## src/rtl/shift_pkg.sv

```systemverilog
// Shared definitions for the shift sequencer slice.
// Contents:
//   DEF_WIDTH / DEF_AMT_W : default operand width and shift-amount width
//   state_e               : sequencer FSM states (IDLE, SHIFT, DONE)
//   mode_e                : shift mode encoding (SHL = logical left, ROL = rotate left)
package shift_pkg;

  localparam int DEF_WIDTH = 8;
  localparam int DEF_AMT_W = 3;

  typedef enum logic [1:0] {
    IDLE  = 2'd0,
    SHIFT = 2'd1,
    DONE  = 2'd2
  } state_e;

  typedef enum logic {
    SHL = 1'b0,
    ROL = 1'b1
  } mode_e;

endpackage : shift_pkg

```

## src/rtl/shift_sequencer_if.sv

```systemverilog
// Request/response bundle between the CPU control unit and the shift sequencer.
// Signals:
//   start, operand, amount, rotate : request side, driven by the control unit
//   busy, done, result, carry, zero : status side, driven by the sequencer
// Modports:
//   master : control-unit view (drives the request)
//   slave  : sequencer view (drives the status)
interface shift_sequencer_if #(
  parameter int WIDTH = 8,
  parameter int AMT_W = 3
);

  logic             start;
  logic [WIDTH-1:0] operand;
  logic [AMT_W-1:0] amount;
  logic             rotate;
  logic             busy;
  logic             done;
  logic [WIDTH-1:0] result;
  logic             carry;
  logic             zero;

  modport master (
    output start, operand, amount, rotate,
    input  busy, done, result, carry, zero
  );

  modport slave (
    input  start, operand, amount, rotate,
    output busy, done, result, carry, zero
  );

endinterface : shift_sequencer_if

```

## src/rtl/shift_left_1.sv

```systemverilog
// Combinational one-bit left shifter used as the sequencer's datapath step.
// Ports:
//   data    in  WIDTH  value to shift
//   rotate  in  1      0 = zero fill into bit 0, 1 = old MSB wraps into bit 0
//   shifted out WIDTH  data shifted left by one position
//   out_bit out 1      bit moved out of position WIDTH-1
module shift_left_1 #(
  parameter int WIDTH = 8
) (
  input  logic [WIDTH-1:0] data,
  input  logic             rotate,
  output logic [WIDTH-1:0] shifted,
  output logic             out_bit
);

  assign out_bit = data[WIDTH-1];
  assign shifted = {data[WIDTH-2:0], (rotate & data[WIDTH-1])};

endmodule : shift_left_1

```

## src/rtl/shift_sequencer.sv

```systemverilog
// Multi-cycle shift/rotate controller: shifts an operand left by 'amount'
// single-bit steps through a one-bit shifter, with start/done handshake and
// carry/zero status flags.
// Ports:
//   clk  in  clock, rising edge
//   rst  in  synchronous active-high reset
//   bus  shift_sequencer_if.slave: start/operand/amount/rotate in,
//        busy/done/result/carry/zero out
module shift_sequencer
  import shift_pkg::*;
#(
  parameter int WIDTH = DEF_WIDTH,
  parameter int AMT_W = DEF_AMT_W
) (
  input  logic              clk,
  input  logic              rst,
  shift_sequencer_if.slave  bus
);

  localparam logic [AMT_W-1:0] CNT_ZERO = {AMT_W{1'b0}};
  localparam logic [AMT_W-1:0] CNT_ONE  = {{(AMT_W-1){1'b0}}, 1'b1};

  state_e           state_q, state_d;
  logic [WIDTH-1:0] work_q,  work_d;
  logic [AMT_W-1:0] cnt_q,   cnt_d;
  logic             carry_q, carry_d;
  mode_e            mode_q,  mode_d;
  logic             busy_q,  busy_d;
  logic             done_q,  done_d;

  logic [WIDTH-1:0] step_data;
  logic             step_out_bit;

  shift_left_1 #(
    .WIDTH (WIDTH)
  ) u_shift_left_1 (
    .data    (work_q),
    .rotate  (mode_q == ROL),
    .shifted (step_data),
    .out_bit (step_out_bit)
  );

  // Next-state, datapath and registered-status computation.
  always_comb begin
    state_d = state_q;
    work_d  = work_q;
    cnt_d   = cnt_q;
    carry_d = carry_q;
    mode_d  = mode_q;

    case (state_q)
      IDLE: begin
        if (bus.start) begin
          work_d  = bus.operand;
          cnt_d   = bus.amount;
          mode_d  = bus.rotate ? ROL : SHL;
          carry_d = 1'b0;
          // A zero amount skips SHIFT and reports the operand unchanged.
          state_d = (bus.amount != CNT_ZERO) ? SHIFT : DONE;
        end else begin
          state_d = IDLE;
        end
      end
      SHIFT: begin
        work_d  = step_data;
        carry_d = step_out_bit;
        cnt_d   = cnt_q - CNT_ONE;
        if (cnt_q == CNT_ONE) begin
          state_d = DONE;
        end else begin
          state_d = SHIFT;
        end
      end
      DONE: begin
        // Always pass through IDLE so start is never accepted back-to-back.
        state_d = IDLE;
      end
      default: begin
        state_d = IDLE;
      end
    endcase

    // Status flags are registered from the next state so they line up with it.
    busy_d = (state_d != IDLE);
    done_d = (state_d == DONE);
  end

  // State, datapath and status registers with synchronous reset.
  always_ff @(posedge clk) begin
    if (rst) begin
      state_q <= IDLE;
      work_q  <= {WIDTH{1'b0}};
      cnt_q   <= CNT_ZERO;
      carry_q <= 1'b0;
      mode_q  <= SHL;
      busy_q  <= 1'b0;
      done_q  <= 1'b0;
    end else begin
      state_q <= state_d;
      work_q  <= work_d;
      cnt_q   <= cnt_d;
      carry_q <= carry_d;
      mode_q  <= mode_d;
      busy_q  <= busy_d;
      done_q  <= done_d;
    end
  end

  assign bus.result = work_q;
  assign bus.carry  = carry_q;
  assign bus.busy   = busy_q;
  assign bus.done   = done_q;
  assign bus.zero   = (work_q == {WIDTH{1'b0}});

endmodule : shift_sequencer
```

## src/flat_wrapper.sv

```systemverilog
// flat-port wrapper written by rule: the top's interface ports become plain ports
module shift_sequencer_flat import shift_pkg::*;
#(
  parameter int WIDTH = DEF_WIDTH,
  parameter int AMT_W = DEF_AMT_W
)
  (clk, rst, bus_start, bus_operand, bus_amount, bus_rotate, bus_busy, bus_done, bus_result, bus_carry, bus_zero);
  shift_sequencer_if #(.WIDTH(WIDTH), .AMT_W(AMT_W)) bus_i ();
  input  logic clk;
  input  logic rst;
  input wire logic [$bits(bus_i.start)-1:0] bus_start;
  input wire logic [$bits(bus_i.operand)-1:0] bus_operand;
  input wire logic [$bits(bus_i.amount)-1:0] bus_amount;
  input wire logic [$bits(bus_i.rotate)-1:0] bus_rotate;
  output wire logic [$bits(bus_i.busy)-1:0] bus_busy;
  output wire logic [$bits(bus_i.done)-1:0] bus_done;
  output wire logic [$bits(bus_i.result)-1:0] bus_result;
  output wire logic [$bits(bus_i.carry)-1:0] bus_carry;
  output wire logic [$bits(bus_i.zero)-1:0] bus_zero;
  assign bus_i.start = bus_start;
  assign bus_i.operand = bus_operand;
  assign bus_i.amount = bus_amount;
  assign bus_i.rotate = bus_rotate;
  assign bus_busy = bus_i.busy;
  assign bus_done = bus_i.done;
  assign bus_result = bus_i.result;
  assign bus_carry = bus_i.carry;
  assign bus_zero = bus_i.zero;
  shift_sequencer #(.WIDTH(WIDTH), .AMT_W(AMT_W)) u_core (.clk(clk), .rst(rst), .bus(bus_i));
endmodule
```

## config.mk

```make
export PLATFORM = asap7
export DESIGN_NAME = shift_sequencer_flat
export DESIGN_NICKNAME = d
export VERILOG_FILES = /design/src/rtl/shift_pkg.sv /design/src/rtl/shift_sequencer_if.sv /design/src/rtl/shift_left_1.sv /design/src/rtl/shift_sequencer.sv /design/src/flat_wrapper.sv
export SDC_FILE = /design/constraint.sdc
export NUM_CORES = 1
export LEC_CHECK = 0
export ABC_AREA = 1
export ABC_CLOCK_PERIOD_IN_PS = 227
export BUFFER_PORTS_ARGS = -buffer_cell BUFx2_ASAP7_75t_R
export CORE_MARGIN = 2.5
export CORE_UTILIZATION = 56
export CORNER = BC
export CTS_CLUSTER_DIAMETER = 15
export DETAILED_ROUTE_END_ITERATION = 10
export PLACE_DENSITY = 0.83
export SYNTH_ARGS = -nofsm -noshare
export SYNTH_HDL_FRONTEND = slang
export SYNTH_SLANG_ARGS = --single-unit
```

## constraint.sdc

```tcl
# times in ps, capacitances in fF
create_clock -name clk -period 227 [get_ports clk]
set_clock_uncertainty 20 [all_clocks]
set_input_delay 22.7 -clock clk [delete_from_list [all_inputs] [get_ports clk]]
set_output_delay 22.7 -clock clk [all_outputs]
set_load 2 [all_outputs]
```

[Word-level counts from Yosys, hierarchy flattened]
Index checks and enable logic that the tools add are counted.
Storage, ports and cells
  register bits after elaboration: 17
  latch bits: 0
  RAM bits: 0
  bits in read-only memories: 0
  bits of input ports: 15
  output and inout bits: 12
  logic and storage cells: 31
  memories: 0
Operators by class
  $add $sub $neg: 1
  multipliers: 0
  div/mod/pow operators: 0
  $lt $le $gt $ge: 0
  equal/unequal tests: 4
  shift operators: 0
  muxes and demuxes: 11
  bitwise operators: 1
  reduce and logical (&&, ||, !) cells: 7
Operators by type and width (number)
  8-bit case mux with 2 select lines: 1
  8-bit logical NOT: 1
  8-bit 2-to-1 mux: 1
  2-bit 2-to-1 mux: 3
  3-bit case mux with 2 select lines: 1
  2-bit case mux with 2 select lines: 1
  2-bit AND reduction: 2
  2-bit nonzero test: 2
  3-bit by 1-bit == test with 1-bit output, second input constant: 1
  3-bit 2-to-1 mux: 1
  3-bit nonzero test: 1
  3-bit by 1-bit subtractor with 3-bit output, second input constant: 1
  2-bit by 1-bit == test with 1-bit output, second input constant: 1
  2-bit == test, second input constant: 1
  2-bit logical NOT: 1
  1-bit 2-to-1 mux: 2
  2-bit != test, second input constant: 1
  1-bit case mux with 2 select lines: 1
  1-bit bitwise AND: 1

[Logic depth before layout (Yosys ltp)]
Gate-level depths: netlist of the first run.
  depth in word-level cells: 5
  depth in mapped cells: 6
  gate-level depth less buffers: 5

[Modules after synthesis]
Synthesis of the first run repeated with hierarchy kept, for this count alone.
Second synthesis, totals
  cells, all modules: 122
  area total of the unflattened synthesis: 14.143 um^2
By module, submodules not included
  shift_sequencer: instances 1, cells an instance 113, area each 13.414 um^2, seq. area each 4.666 um^2
  shift_left_1: instances 1, cells an instance 9, area each 0.729 um^2, seq. area each 0.000 um^2

[Worst setup path after synthesis of the first run]
Ideal clock, no wire load.
  kind: flip-flop to flip-flop
  start: reg u_core.state_q[1]
  end: reg u_core.work_q[3], in the netlist u_core.bus.result[3]
  library setup time: 11.6 ps
  arrival: 125.0 ps
  data required time: 195.4 ps
  path slack: 70.4 ps
  stages on the path, launching flop included: 5
  buffers on the path: 1
  period minus slack after synthesis: 156.6 ps
  cell sequence: DFFHQNx1 > OAI21x1 > BUFx6f > NAND2x1 > AOI21x1
Between the ends
  word-level cells in the longest chain between the ends: 3
  elaborated cells on any way between the ends: 6
  those cells by class: eq/ne (2); mux (1); reduce/logical (3)
Ends and longest elaborated chain
  start, declared: line shift_sequencer.sv:23  | state_e state_q, state_d;
  start signal, assigned: line shift_sequencer.sv:99  | state_q <= state_d;
  2-bit by 1-bit == test with 1-bit output / 2-bit logical NOT (equally long branches): line shift_sequencer.sv:51  | case (state_q)
  2-bit nonzero test (no line) / 2-bit != test (equally long branches)
  2-bit AND reduction (no line)
  end signal, assigned: line shift_sequencer.sv:92  | work_q <= {WIDTH{1'b0}};
  end signal, assigned: line shift_sequencer.sv:100  | work_q <= work_d;
  end, declared: line shift_sequencer.sv:24  | logic [WIDTH-1:0] work_q, work_d;
Parallel ways exist; a longest one is shown, timed or not.
A chain may end at the register's enable or synchronous reset.

[Worst setup path in the final report of the first run]
  start: reg u_core.state_q[0]
  end: reg u_core.work_q[3], in the netlist u_core.bus.result[3]
The elaborated chain is that of the path after synthesis.

==> results of run 1 <==
==> registers in the layout (all words and copies together) (netlist names) <==
| name | cells |
|---|---|
| u_core.mode_q | 1 |
| u_core.cnt_q | 3 |
| u_core.bus.busy | 1 |
| u_core.state_q | 2 |
| u_core.bus.carry | 1 |
| u_core.bus.result | 8 |
==> worst paths after layout <==
path | to | slack, ps | cells after the start
hold reg to reg | u_core.mode_q | 17 | 1
hold / removal | u_core.mode_q | 3 | 3
setup / recovery | u_core.bus.result[3] | 40 | 6
setup reg to reg | u_core.bus.result[3] | 40 | 6
==> layout make-up <==
| class | count | share of cell area [%] |
|---|---|---|
| multi-input cells | 64 | 38.5 |
| flip-flops and latches | 16 | 26.0 |
| clock buffers | 4 | 1.87 |
| inverters | 18 | 4.80 |
| well taps | 34 | 5.53 |
| repair buffers | 57 | 23.3 |
==> synth_stat cells, drive strengths merged <==
master / number / area, um^2
DFFHQN: 16 / 4.67
XNOR2: 1 / 0.160
AND4: 2 / 0.204
NAND3: 1 / 0.160
OAI21: 4 / 0.467
NOR2: 6 / 0.583
AO21: 3 / 0.262
OA21: 2 / 0.204
OR3: 2 / 0.175
AOI21: 14 / 1.63
AND3: 2 / 0.175
BUF: 7 / 0.671
NAND2: 17 / 1.55
AOI22: 8 / 1.17
INV: 18 / 0.860
AND2: 2 / 0.175
==> routing by layer <==
layer  routed length, um  track usage (%)  vias up
M1                     -                -      445
M2                    96             6.99      532
M3                   151             7.85       58
M4                    27             1.93       27
M5                    25             2.16        0
M6                     0                0        0
M7                     0                0        -
==> worst max-delay path: cells and delay by family (launching register included) <==
kind	cells	cell delay, ps
and+or+nand+nor	1	11
DFF	1	57
AOI/OAI and AO/OA	2	36
buffers and inverters	3	55
==> report_power, final <==
part	leakage (uW)	total [uW]	internal [uW]	switching (uW)
combinational	0.00744	98.4	45.2	53.1
clock	0.000217	64.0	28.5	35.5
sequential	0.00259	128	118	9.59
total	0.0103	290	192	98.3
==> metrics by stage <==
stage / cell area, um^2 / total power [uW]
after global placement: 15.4 / 216
after floorplan: 13.1 / 202
final: 17.9 / 290
after detailed placement: 15.4 / 217
after CTS: 17.9 / 290
after global routing: 17.9 / 299
==> kinds of logic (layout without fill, tap and decap cells) <==
logic type | Yosys count | count (layout)
xor gates and xnor gates | 1 | 1
and+or+nand+nor | 32 | 32
AOI/OAI and AO/OA | 31 | 31
DFF | 16 | 16
buffers and inverters | 25 | 79
==> layout by cell type (no fill, tap or decap), drive strengths merged <==
cell type   n
AO21        3
OAI21       4
DFFHQN     16
AND3        2
XNOR2       1
NAND3       1
AOI22       8
NAND2      17
AND2        2
AND4        2
NOR2        6
AOI21      14
OA21        2
OR3         2
INV        18
BUF        61
==> results.md, run 1 <==
* Status: complete, no violations
* Postcts setup bufs at 0
* Total CTS buffers at 3
* Post-layout min period at 187 ps
* Final Hold Viols at 0
* # diodes at 0
* GPL Wtd Cong at 0.452
* Multi-input logic area at 6.91 um^2
* DRC at 0
* Hold_ws at 2.83 ps
* Filler instances at 91
* Relative slew margins at 73.2%
* Worst-path maximum fanout at 8
* Simple-gate share of the synthesized area at 23.0%
* Period utilization at 82.4%
* Distinct cells, synth at 22
* Crit path cell chain: INVx3 > OAI21x1 > BUFx3 > NAND2x1 > AOI21x1 > BUFx2
* Synthesized net count at 120
* Root buffer cell: BUFx2
* H-tree depth at 1
* CORE AREA at 21.8 um^2
* XOR/XNOR share of the synthesized area at 1.22%
* Adder-cell area share of the yosys netlist at 0%
* Hold bufs inserted after CTS at 30
* Pin count of the biggest net entering global routing at 15
* Placed cells at 159
* Post-Syn Instances at 105
* DR vias at 1062
* Wirelength per Cell at 1.56 um
* Chip Width at 9.84 um
* Setup ws final at 39.9 ps
* Total of max-cap violations at 0
* CTS resizes at 0
* Die Span Y at 9.84 um
* Nets at 175
* CP Launch Type: flip-flop
* First-pass DRT Iterations at 2
* Unrepaired setup endpoints after global routing: false
* Boundary Pins at 27
* Largest family of logic cells by synthesized area: compound AO/OA/AOI/OAI gates
* Port buffer count at 26
* CP Data Required Time at 233 ps
* Compound-gate portion of the synthesized area at 28.5%
* Post-route ant nets at 0
* CTS tree: built
* Crit path kind: flip-flop to flip-flop
* Non-filler cells in the finished layout at 193
* Overflow left after global routing at 0
* Final Core Density at 82.2%
* Vias in the first global route at 1054
* Critical path startpoint: u_core.state_q[0]
* Starting Density at 60.1%
* Synth Register Bits at 16
* Peak supply drop at 7150 uV
* First-pass GRT wire length at 489 um
* Synthesis-to-layout area growth at 36.8%
* Endpoints failing setup at 0
* Ys Warns at 1
* Setup TNS at 0 ps
* Maximum clock frequency at 5.34 GHz
* Ratio of cells with drive above 1 in the final layout at 44.0%
* FP Rows at 17
* Hold path start: bus_start
* Crit. End Element: flip-flop
* Worst-Margin Slew at 85.7 ps
* Crit Reg-Reg Startpoint: u_core.state_q[0]
* CP Data Arrival Time at 193 ps
* Worst slack at placement at 52.3 ps
* DR iter-0 viols at 30
* Max-slew violations at 0
* Die area at 96.8 um^2
* Worst path max stage delay at 57 ps
* Global-route usage over all layers at 3.88%
* DP HPWL at 215 um
* Register Area at 4.67 um^2
* Final WL at 301 um
* Crit-path slowest cell: DFFHQNx1
* Leakage dissipation at 0.0103 uW
* CTS max path bufs at 2
* CTS clk-pin slew, worst paths at 21 ps
* Mean area per synthesized cell at 0.125 um^2
* Pwr/cell area at 16200 nW/um^2
* Clk Latency, worst-skew pair at 33 ps
* # clock sinks at 16
* Synthesized area at 13.1 um^2
* Hold crit path type: input pin to flip-flop
* Via density at 5.50
* Sequential fraction of the synthesis area at 35.6%
Power figures use the tool's default switching activity.
==> run 2, diff against run 1 <==
--- a/config.mk
+++ b/config.mk
@@ -6,14 +6,14 @@
 export NUM_CORES = 1
 export LEC_CHECK = 0
 export ABC_AREA = 1
-export ABC_CLOCK_PERIOD_IN_PS = 227
+export ABC_CLOCK_PERIOD_IN_PS = 160
 export BUFFER_PORTS_ARGS = -buffer_cell BUFx2_ASAP7_75t_R
 export CORE_MARGIN = 2.5
-export CORE_UTILIZATION = 56
+export CORE_UTILIZATION = 47
 export CORNER = BC
 export CTS_CLUSTER_DIAMETER = 15
 export DETAILED_ROUTE_END_ITERATION = 10
-export PLACE_DENSITY = 0.83
+export PLACE_DENSITY = 0.75
 export SYNTH_ARGS = -nofsm -noshare
 export SYNTH_HDL_FRONTEND = slang
 export SYNTH_SLANG_ARGS = --single-unit
==> constraint.sdc (replaced) <==
# times in ps, capacitances in fF
create_clock -name clk -period 160 [get_ports clk]
set_clock_uncertainty 20 [all_clocks]
set_input_delay 16 -clock clk [delete_from_list [all_inputs] [get_ports clk]]
set_output_delay 16 -clock clk [all_outputs]
set_load 2 [all_outputs]
==> run 2 against run 1 <==
- the flow now finishes with violations (negative setup slack)
- clock power grew 43%
- non-clock buffer count is 17 higher
- sequential power grew 39%
==> results.md, run 2 (synthesis results as in run 1) <==
* Post-layout min period at 163 ps
* Commonest non-fill, non-tap cell in the layout: BUFx2
* First-pass DRT Iterations at 3
* Reg2Reg Depth at 5
* GPL Wtd Cong at 0.446
* Ratio of cells with drive above 1 in the final layout at 49.4%
* Total of max-cap violations at 0
* # clock sinks at 16
* Crit Reg-Reg Startpoint: u_core.state_q[0]
* CP Launch Type: flip-flop
* Root buffer cell: BUFx2
* CORE AREA at 25.5 um^2
* DRC at 0
* Setup ws final at -2.53 ps
* Starting Density at 51.5%
* Design area at 19.6 um^2
* Total CTS buffers at 3
* DR vias at 1168
* Post-route ant nets at 0
* Leakage dissipation at 0.0117 uW
* Post-placement cell area at 16.6 um^2
* Hold depth at 4
* Crit. End Element: primary output
* Reg2reg end: u_core.bus.result[7]
* FP Rows at 18
* Peak supply drop at 9150 uV
* Die area at 106 um^2
* Via density at 5.51
* Worst-path maximum fanout at 2
* Hold EP: u_core.bus.result[0]
* Final Hold Viols at 0
* Final WL at 328 um
* R2r setup slk at 7 ps
* Port buffer count at 26
* Max-slew violations at 0
* Relative slew margins at 85.3%
* CTS clk-pin slew, worst paths at 22 ps
* # diodes at 0
* Unrepaired setup endpoints after global routing: true
* CP Data Arrival Time at 127 ps
* Nets at 192
* Most frequent cells in the layout: 62 x BUFx2, 16 x INVx1, 16 x NAND2x1, 16 x DFFHQNx1, 14 x AOI21x1
* Die Span Y at 10.3 um
* Crit path kind: flip-flop to primary output
* Vias in the first global route at 1177
* DP HPWL at 246 um
* Pin count of the biggest net entering global routing at 10
* Failing checks: negative setup slack
* CTS max path bufs at 2
* Chip Width at 10.3 um
* H-tree depth at 1
* DR iter-0 viols at 9
* Hold_ws at 2.42 ps
* Endpoints failing setup at 1
* Wirelength per Cell at 1.55 um
* Maximum clock frequency at 6.15 GHz
* Hold crit path type: input pin to flip-flop
* Synthesis-to-layout area growth at 49.6%
* Max FFs per register at 8
* Period utilization at 102%
* Worst-Margin Slew at 46.9 ps
* Boundary Pins at 27
* Global-route usage over all layers at 3.79%
* CP Data Required Time at 124 ps
* Status: finished with violations
* Worst slack at placement at 8.82 ps
* Final Total Pwr at 434 uW
* Pwr/cell area at 22100 nW/um^2
* First-pass GRT wire length at 530 um
* Overflow left after global routing at 0
* CTS tree: built
* Hold path start: bus_operand[0]
* Clk Latency, worst-skew pair at 33 ps
[run 2: final cells by class]
class                      count  area, um^2
multi-input combinational     64        6.91
fill                         149        5.85
timing repair buffer          74        5.79
sequential                    16        4.67
tap                           36        1.05
inverter                      18       0.860
clock buffer                   4       0.335
[run 2: worst max-delay path by stage]
stage	from	end	slack, ps	cells past startpoint
after global placement	u_core.state_q[0]	u_core.bus.result[5]	10	5
after global routing	u_core.bus.result[0]	bus_zero	-7	3
final	u_core.bus.result[2]	bus_zero	-3	3
after detailed placement	u_core.state_q[0]	u_core.bus.result[5]	9	5
after CTS	u_core.bus.result[0]	bus_zero	-3	3
after floorplan	u_core.state_q[1]	u_core.bus.result[3]	3	4
[run 2: layer usage]
layer	wire length, um	vias to the layer above	share of wire [%]	track usage [%]
M1	-	479	-	-
M2	120	606	37	7.41
M3	159	57	48	7.52
M6	0	0	0	0
M5	28	0	8.5	2.32
M4	20	26	6.1	1.18
M7	0	-	0	0
[run 2: critical path: stages (launching register included)]
cell	delay (ps)
DFFHQNx1	42
AND4x1	23
AND2x2	15
BUFx3	13
[run 2: timing repair]
item	CTS	global route
gates resized for setup	1	0
endpoints found under the setup margin	1	1
hold buffers	34	0
hold endpoints to repair	15	0
setup buffers	2	0
pin swaps	1	1
[run 2: metrics by stage]
step | TNS [ps] | cells | util [%]
floorplan | 0 | 105 | -
finish | -2.53 | 212 | 77.0
global route | -7.24 | 212 | 77.0
global placement | 0 | 172 | 65.2
CTS | -3.31 | 212 | 77.0
detailed placement | 0 | 172 | 65.2
[run 2: power breakdown]
part | internal, uW | switching [uW] | total (uW) | leakage, uW
Combinational | 80.5 | 83.6 | 164 | 0.00893
Clock | 40.4 | 51.2 | 91.6 | 0.000217
Sequential | 168 | 9.92 | 178 | 0.00259
==> run 3, diff against run 2 <==
--- a/config.mk
+++ b/config.mk
@@ -9,11 +9,11 @@
 export ABC_CLOCK_PERIOD_IN_PS = 160
 export BUFFER_PORTS_ARGS = -buffer_cell BUFx2_ASAP7_75t_R
 export CORE_MARGIN = 2.5
-export CORE_UTILIZATION = 47
+export CORE_UTILIZATION = 44
 export CORNER = BC
 export CTS_CLUSTER_DIAMETER = 15
 export DETAILED_ROUTE_END_ITERATION = 10
-export PLACE_DENSITY = 0.75
+export PLACE_DENSITY = 0.71
 export SYNTH_ARGS = -nofsm -noshare
 export SYNTH_HDL_FRONTEND = slang
 export SYNTH_SLANG_ARGS = --single-unit
==> run 3 against run 2 <==
- the run still ends with negative setup slack unresolved
- largest cell class unchanged
- hold slack better by 1.1 ps
- critical path depth did not move
- sequential cell count unchanged
- wire length fell by 4.3%
- register-to-register slack is essentially flat
- die area up 3.5%
- critical endpoint unchanged
- sequential power is essentially flat
- highest routed layer unchanged
- final area shrank 0.59%
==> results.md, run 3 (synthesis results as in run 1) <==
* Status: finished with violations
* R2r setup slk at 6 ps
* Placed cells at 170
* Port buffer count at 26
* First-pass GRT wire length at 502 um
* Setup TNS at -4.21 ps
* CTS clk-pin slew, worst paths at 22 ps
* Die area at 109 um^2
* Relative slew margins at 85.2%
* Overflow left after global routing at 0
* Failing checks: negative setup slack
* Post-route ant nets at 0
* Via density at 5.24
* DR iter-0 viols at 21
* Crit path kind: flip-flop to primary output
* DRC at 0
* Total of max-cap violations at 0
* CP Launch Type: flip-flop
* Critical path startpoint: u_core.bus.result[5]
* Die Span Y at 10.5 um
* Pin count of the biggest net entering global routing at 16
* Boundary Pins at 27
* # clock sinks at 16
* DR vias at 1110
* First-pass DRT Iterations at 2
* Setup ws final at -4.21 ps
* Final WL at 314 um
* Commonest non-fill, non-tap cell in the layout: BUFx2
* Nets at 190
* # diodes at 0
* FP Rows at 19
* Post-layout min period at 164 ps
* Max FFs per register at 8
* H-tree depth at 1
* Total CTS buffers at 3
* Max-slew violations at 0
* Worst-Margin Slew at 47.4 ps
* Hold crit path type: input pin to flip-flop
* Crit. End Element: primary output
* Leakage dissipation at 0.0115 uW
* Root buffer cell: BUFx2
* Ratio of cells with drive above 1 in the final layout at 49.4%
* Vias in the first global route at 1137
* Filler instances at 159
* Crit Reg-Reg Startpoint: u_core.state_q[1]
* CTS tree: built
* Final Hold Viols at 0
* Most frequent cells in the layout: 63 x BUFx2, 16 x INVx1, 16 x NAND2x1, 15 x DFFHQNx1, 14 x AOI21x1
* Clk Latency, worst-skew pair at 33 ps
* Period utilization at 103%
* Maximum clock frequency at 6.09 GHz
* Pwr/cell area at 22100 nW/um^2
* Starting Density at 47.3%
* Unrepaired setup endpoints after global routing: true
* CP Data Required Time at 124 ps
* Reg2reg end: u_core.bus.result[3]
* Synthesis-to-layout area growth at 48.7%
* Peak supply drop at 10500 uV
* CP Data Arrival Time at 128 ps
* GPL Wtd Cong at 0.454
* Reg2Reg Depth at 5
* Non-filler cells in the finished layout at 212
* CORE AREA at 27.7 um^2
* CTS max path bufs at 2
* Worst-path maximum fanout at 2
* Wirelength per Cell at 1.48 um
* DP HPWL at 231 um
* Global-route usage over all layers at 3.54%
* Chip Width at 10.5 um
* Endpoints failing setup at 1
* Crit path capture: bus_zero
* Worst slack at placement at 2.12 ps
run 3: changes by cell type in the layout (fill, tap and decap cells not counted), sizes merged:
cell  change
BUF       -2
run 3: where the power goes:
part           switching (uW)  total, uW  internal [uW]
clock                    51.3       91.7           40.4
sequential               9.98        178            168
combinational            82.8        162           79.0
total                     144        431            287
run 3: routing by layer:
metal  GRT usage, %  routed length, um  up-vias
M6                0                  0        0
M7                0                  0        -
M1                -                  -      475
M4             1.38                 19       25
M5             1.69                 20        0
M2             6.19                104      563
M3             7.84                170       47
run 3: through the flow:
| stage | total power (uW) | area [um^2] | util (%) | hold WS [ps] |
|---|---|---|---|---|
| 3_3_place_gp | 320 | 16.3 | 58.9 | 11.5 |
| 6_report | 431 | 19.5 | 70.4 | 3.53 |
| 3_5_place_dp | 321 | 16.3 | 58.9 | 11.7 |
| 5_1_grt | 444 | 19.5 | 70.4 | 3.60 |
| 2_1_floorplan | 286 | 13.1 | - | -1.66 |
| 4_1_cts | 431 | 19.4 | 70.0 | 2.58 |
run 3: final cells by class:
cell class / instances / area (um^2) / area share (%)
clock buffers: 4 / 0.335 / 1.72
well taps: 38 / 1.11 / 5.68
inverters: 18 / 0.860 / 4.41
multi-input cells: 64 / 6.91 / 35.5
repair buffers: 72 / 5.60 / 28.7
flip-flops and latches: 16 / 4.68 / 24.0
run 3: timing repair:
action / 4_1_cts / 5_1_grt
resized for setup: 1 / 1
hold buffers: 35 / 0
hold endpoints to repair: 16 / 0
pin swaps: 3 / 0
setup endpoints to repair: 1 / 9
setup buffers: 2 / 1
run 3: how the worst min path moves through the flow:
stage | end | from | depth (start not counted)
after global placement | u_core.bus.result[2] | bus_operand[2] | 3
after floorplan | u_core.bus.result[1] | bus_operand[1] | 2
after global routing | u_core.bus.result[0] | bus_operand[0] | 4
final | u_core.bus.result[0] | bus_operand[0] | 4
after detailed placement | u_core.bus.result[6] | bus_operand[6] | 3
after CTS | u_core.bus.result[0] | bus_operand[0] | 4
run 3: critical path, stage by stage, from the launching register on:
cell      delay [ps]
DFFHQNx1          43
AND4x1            23
AND2x2            16
BUFx3             13
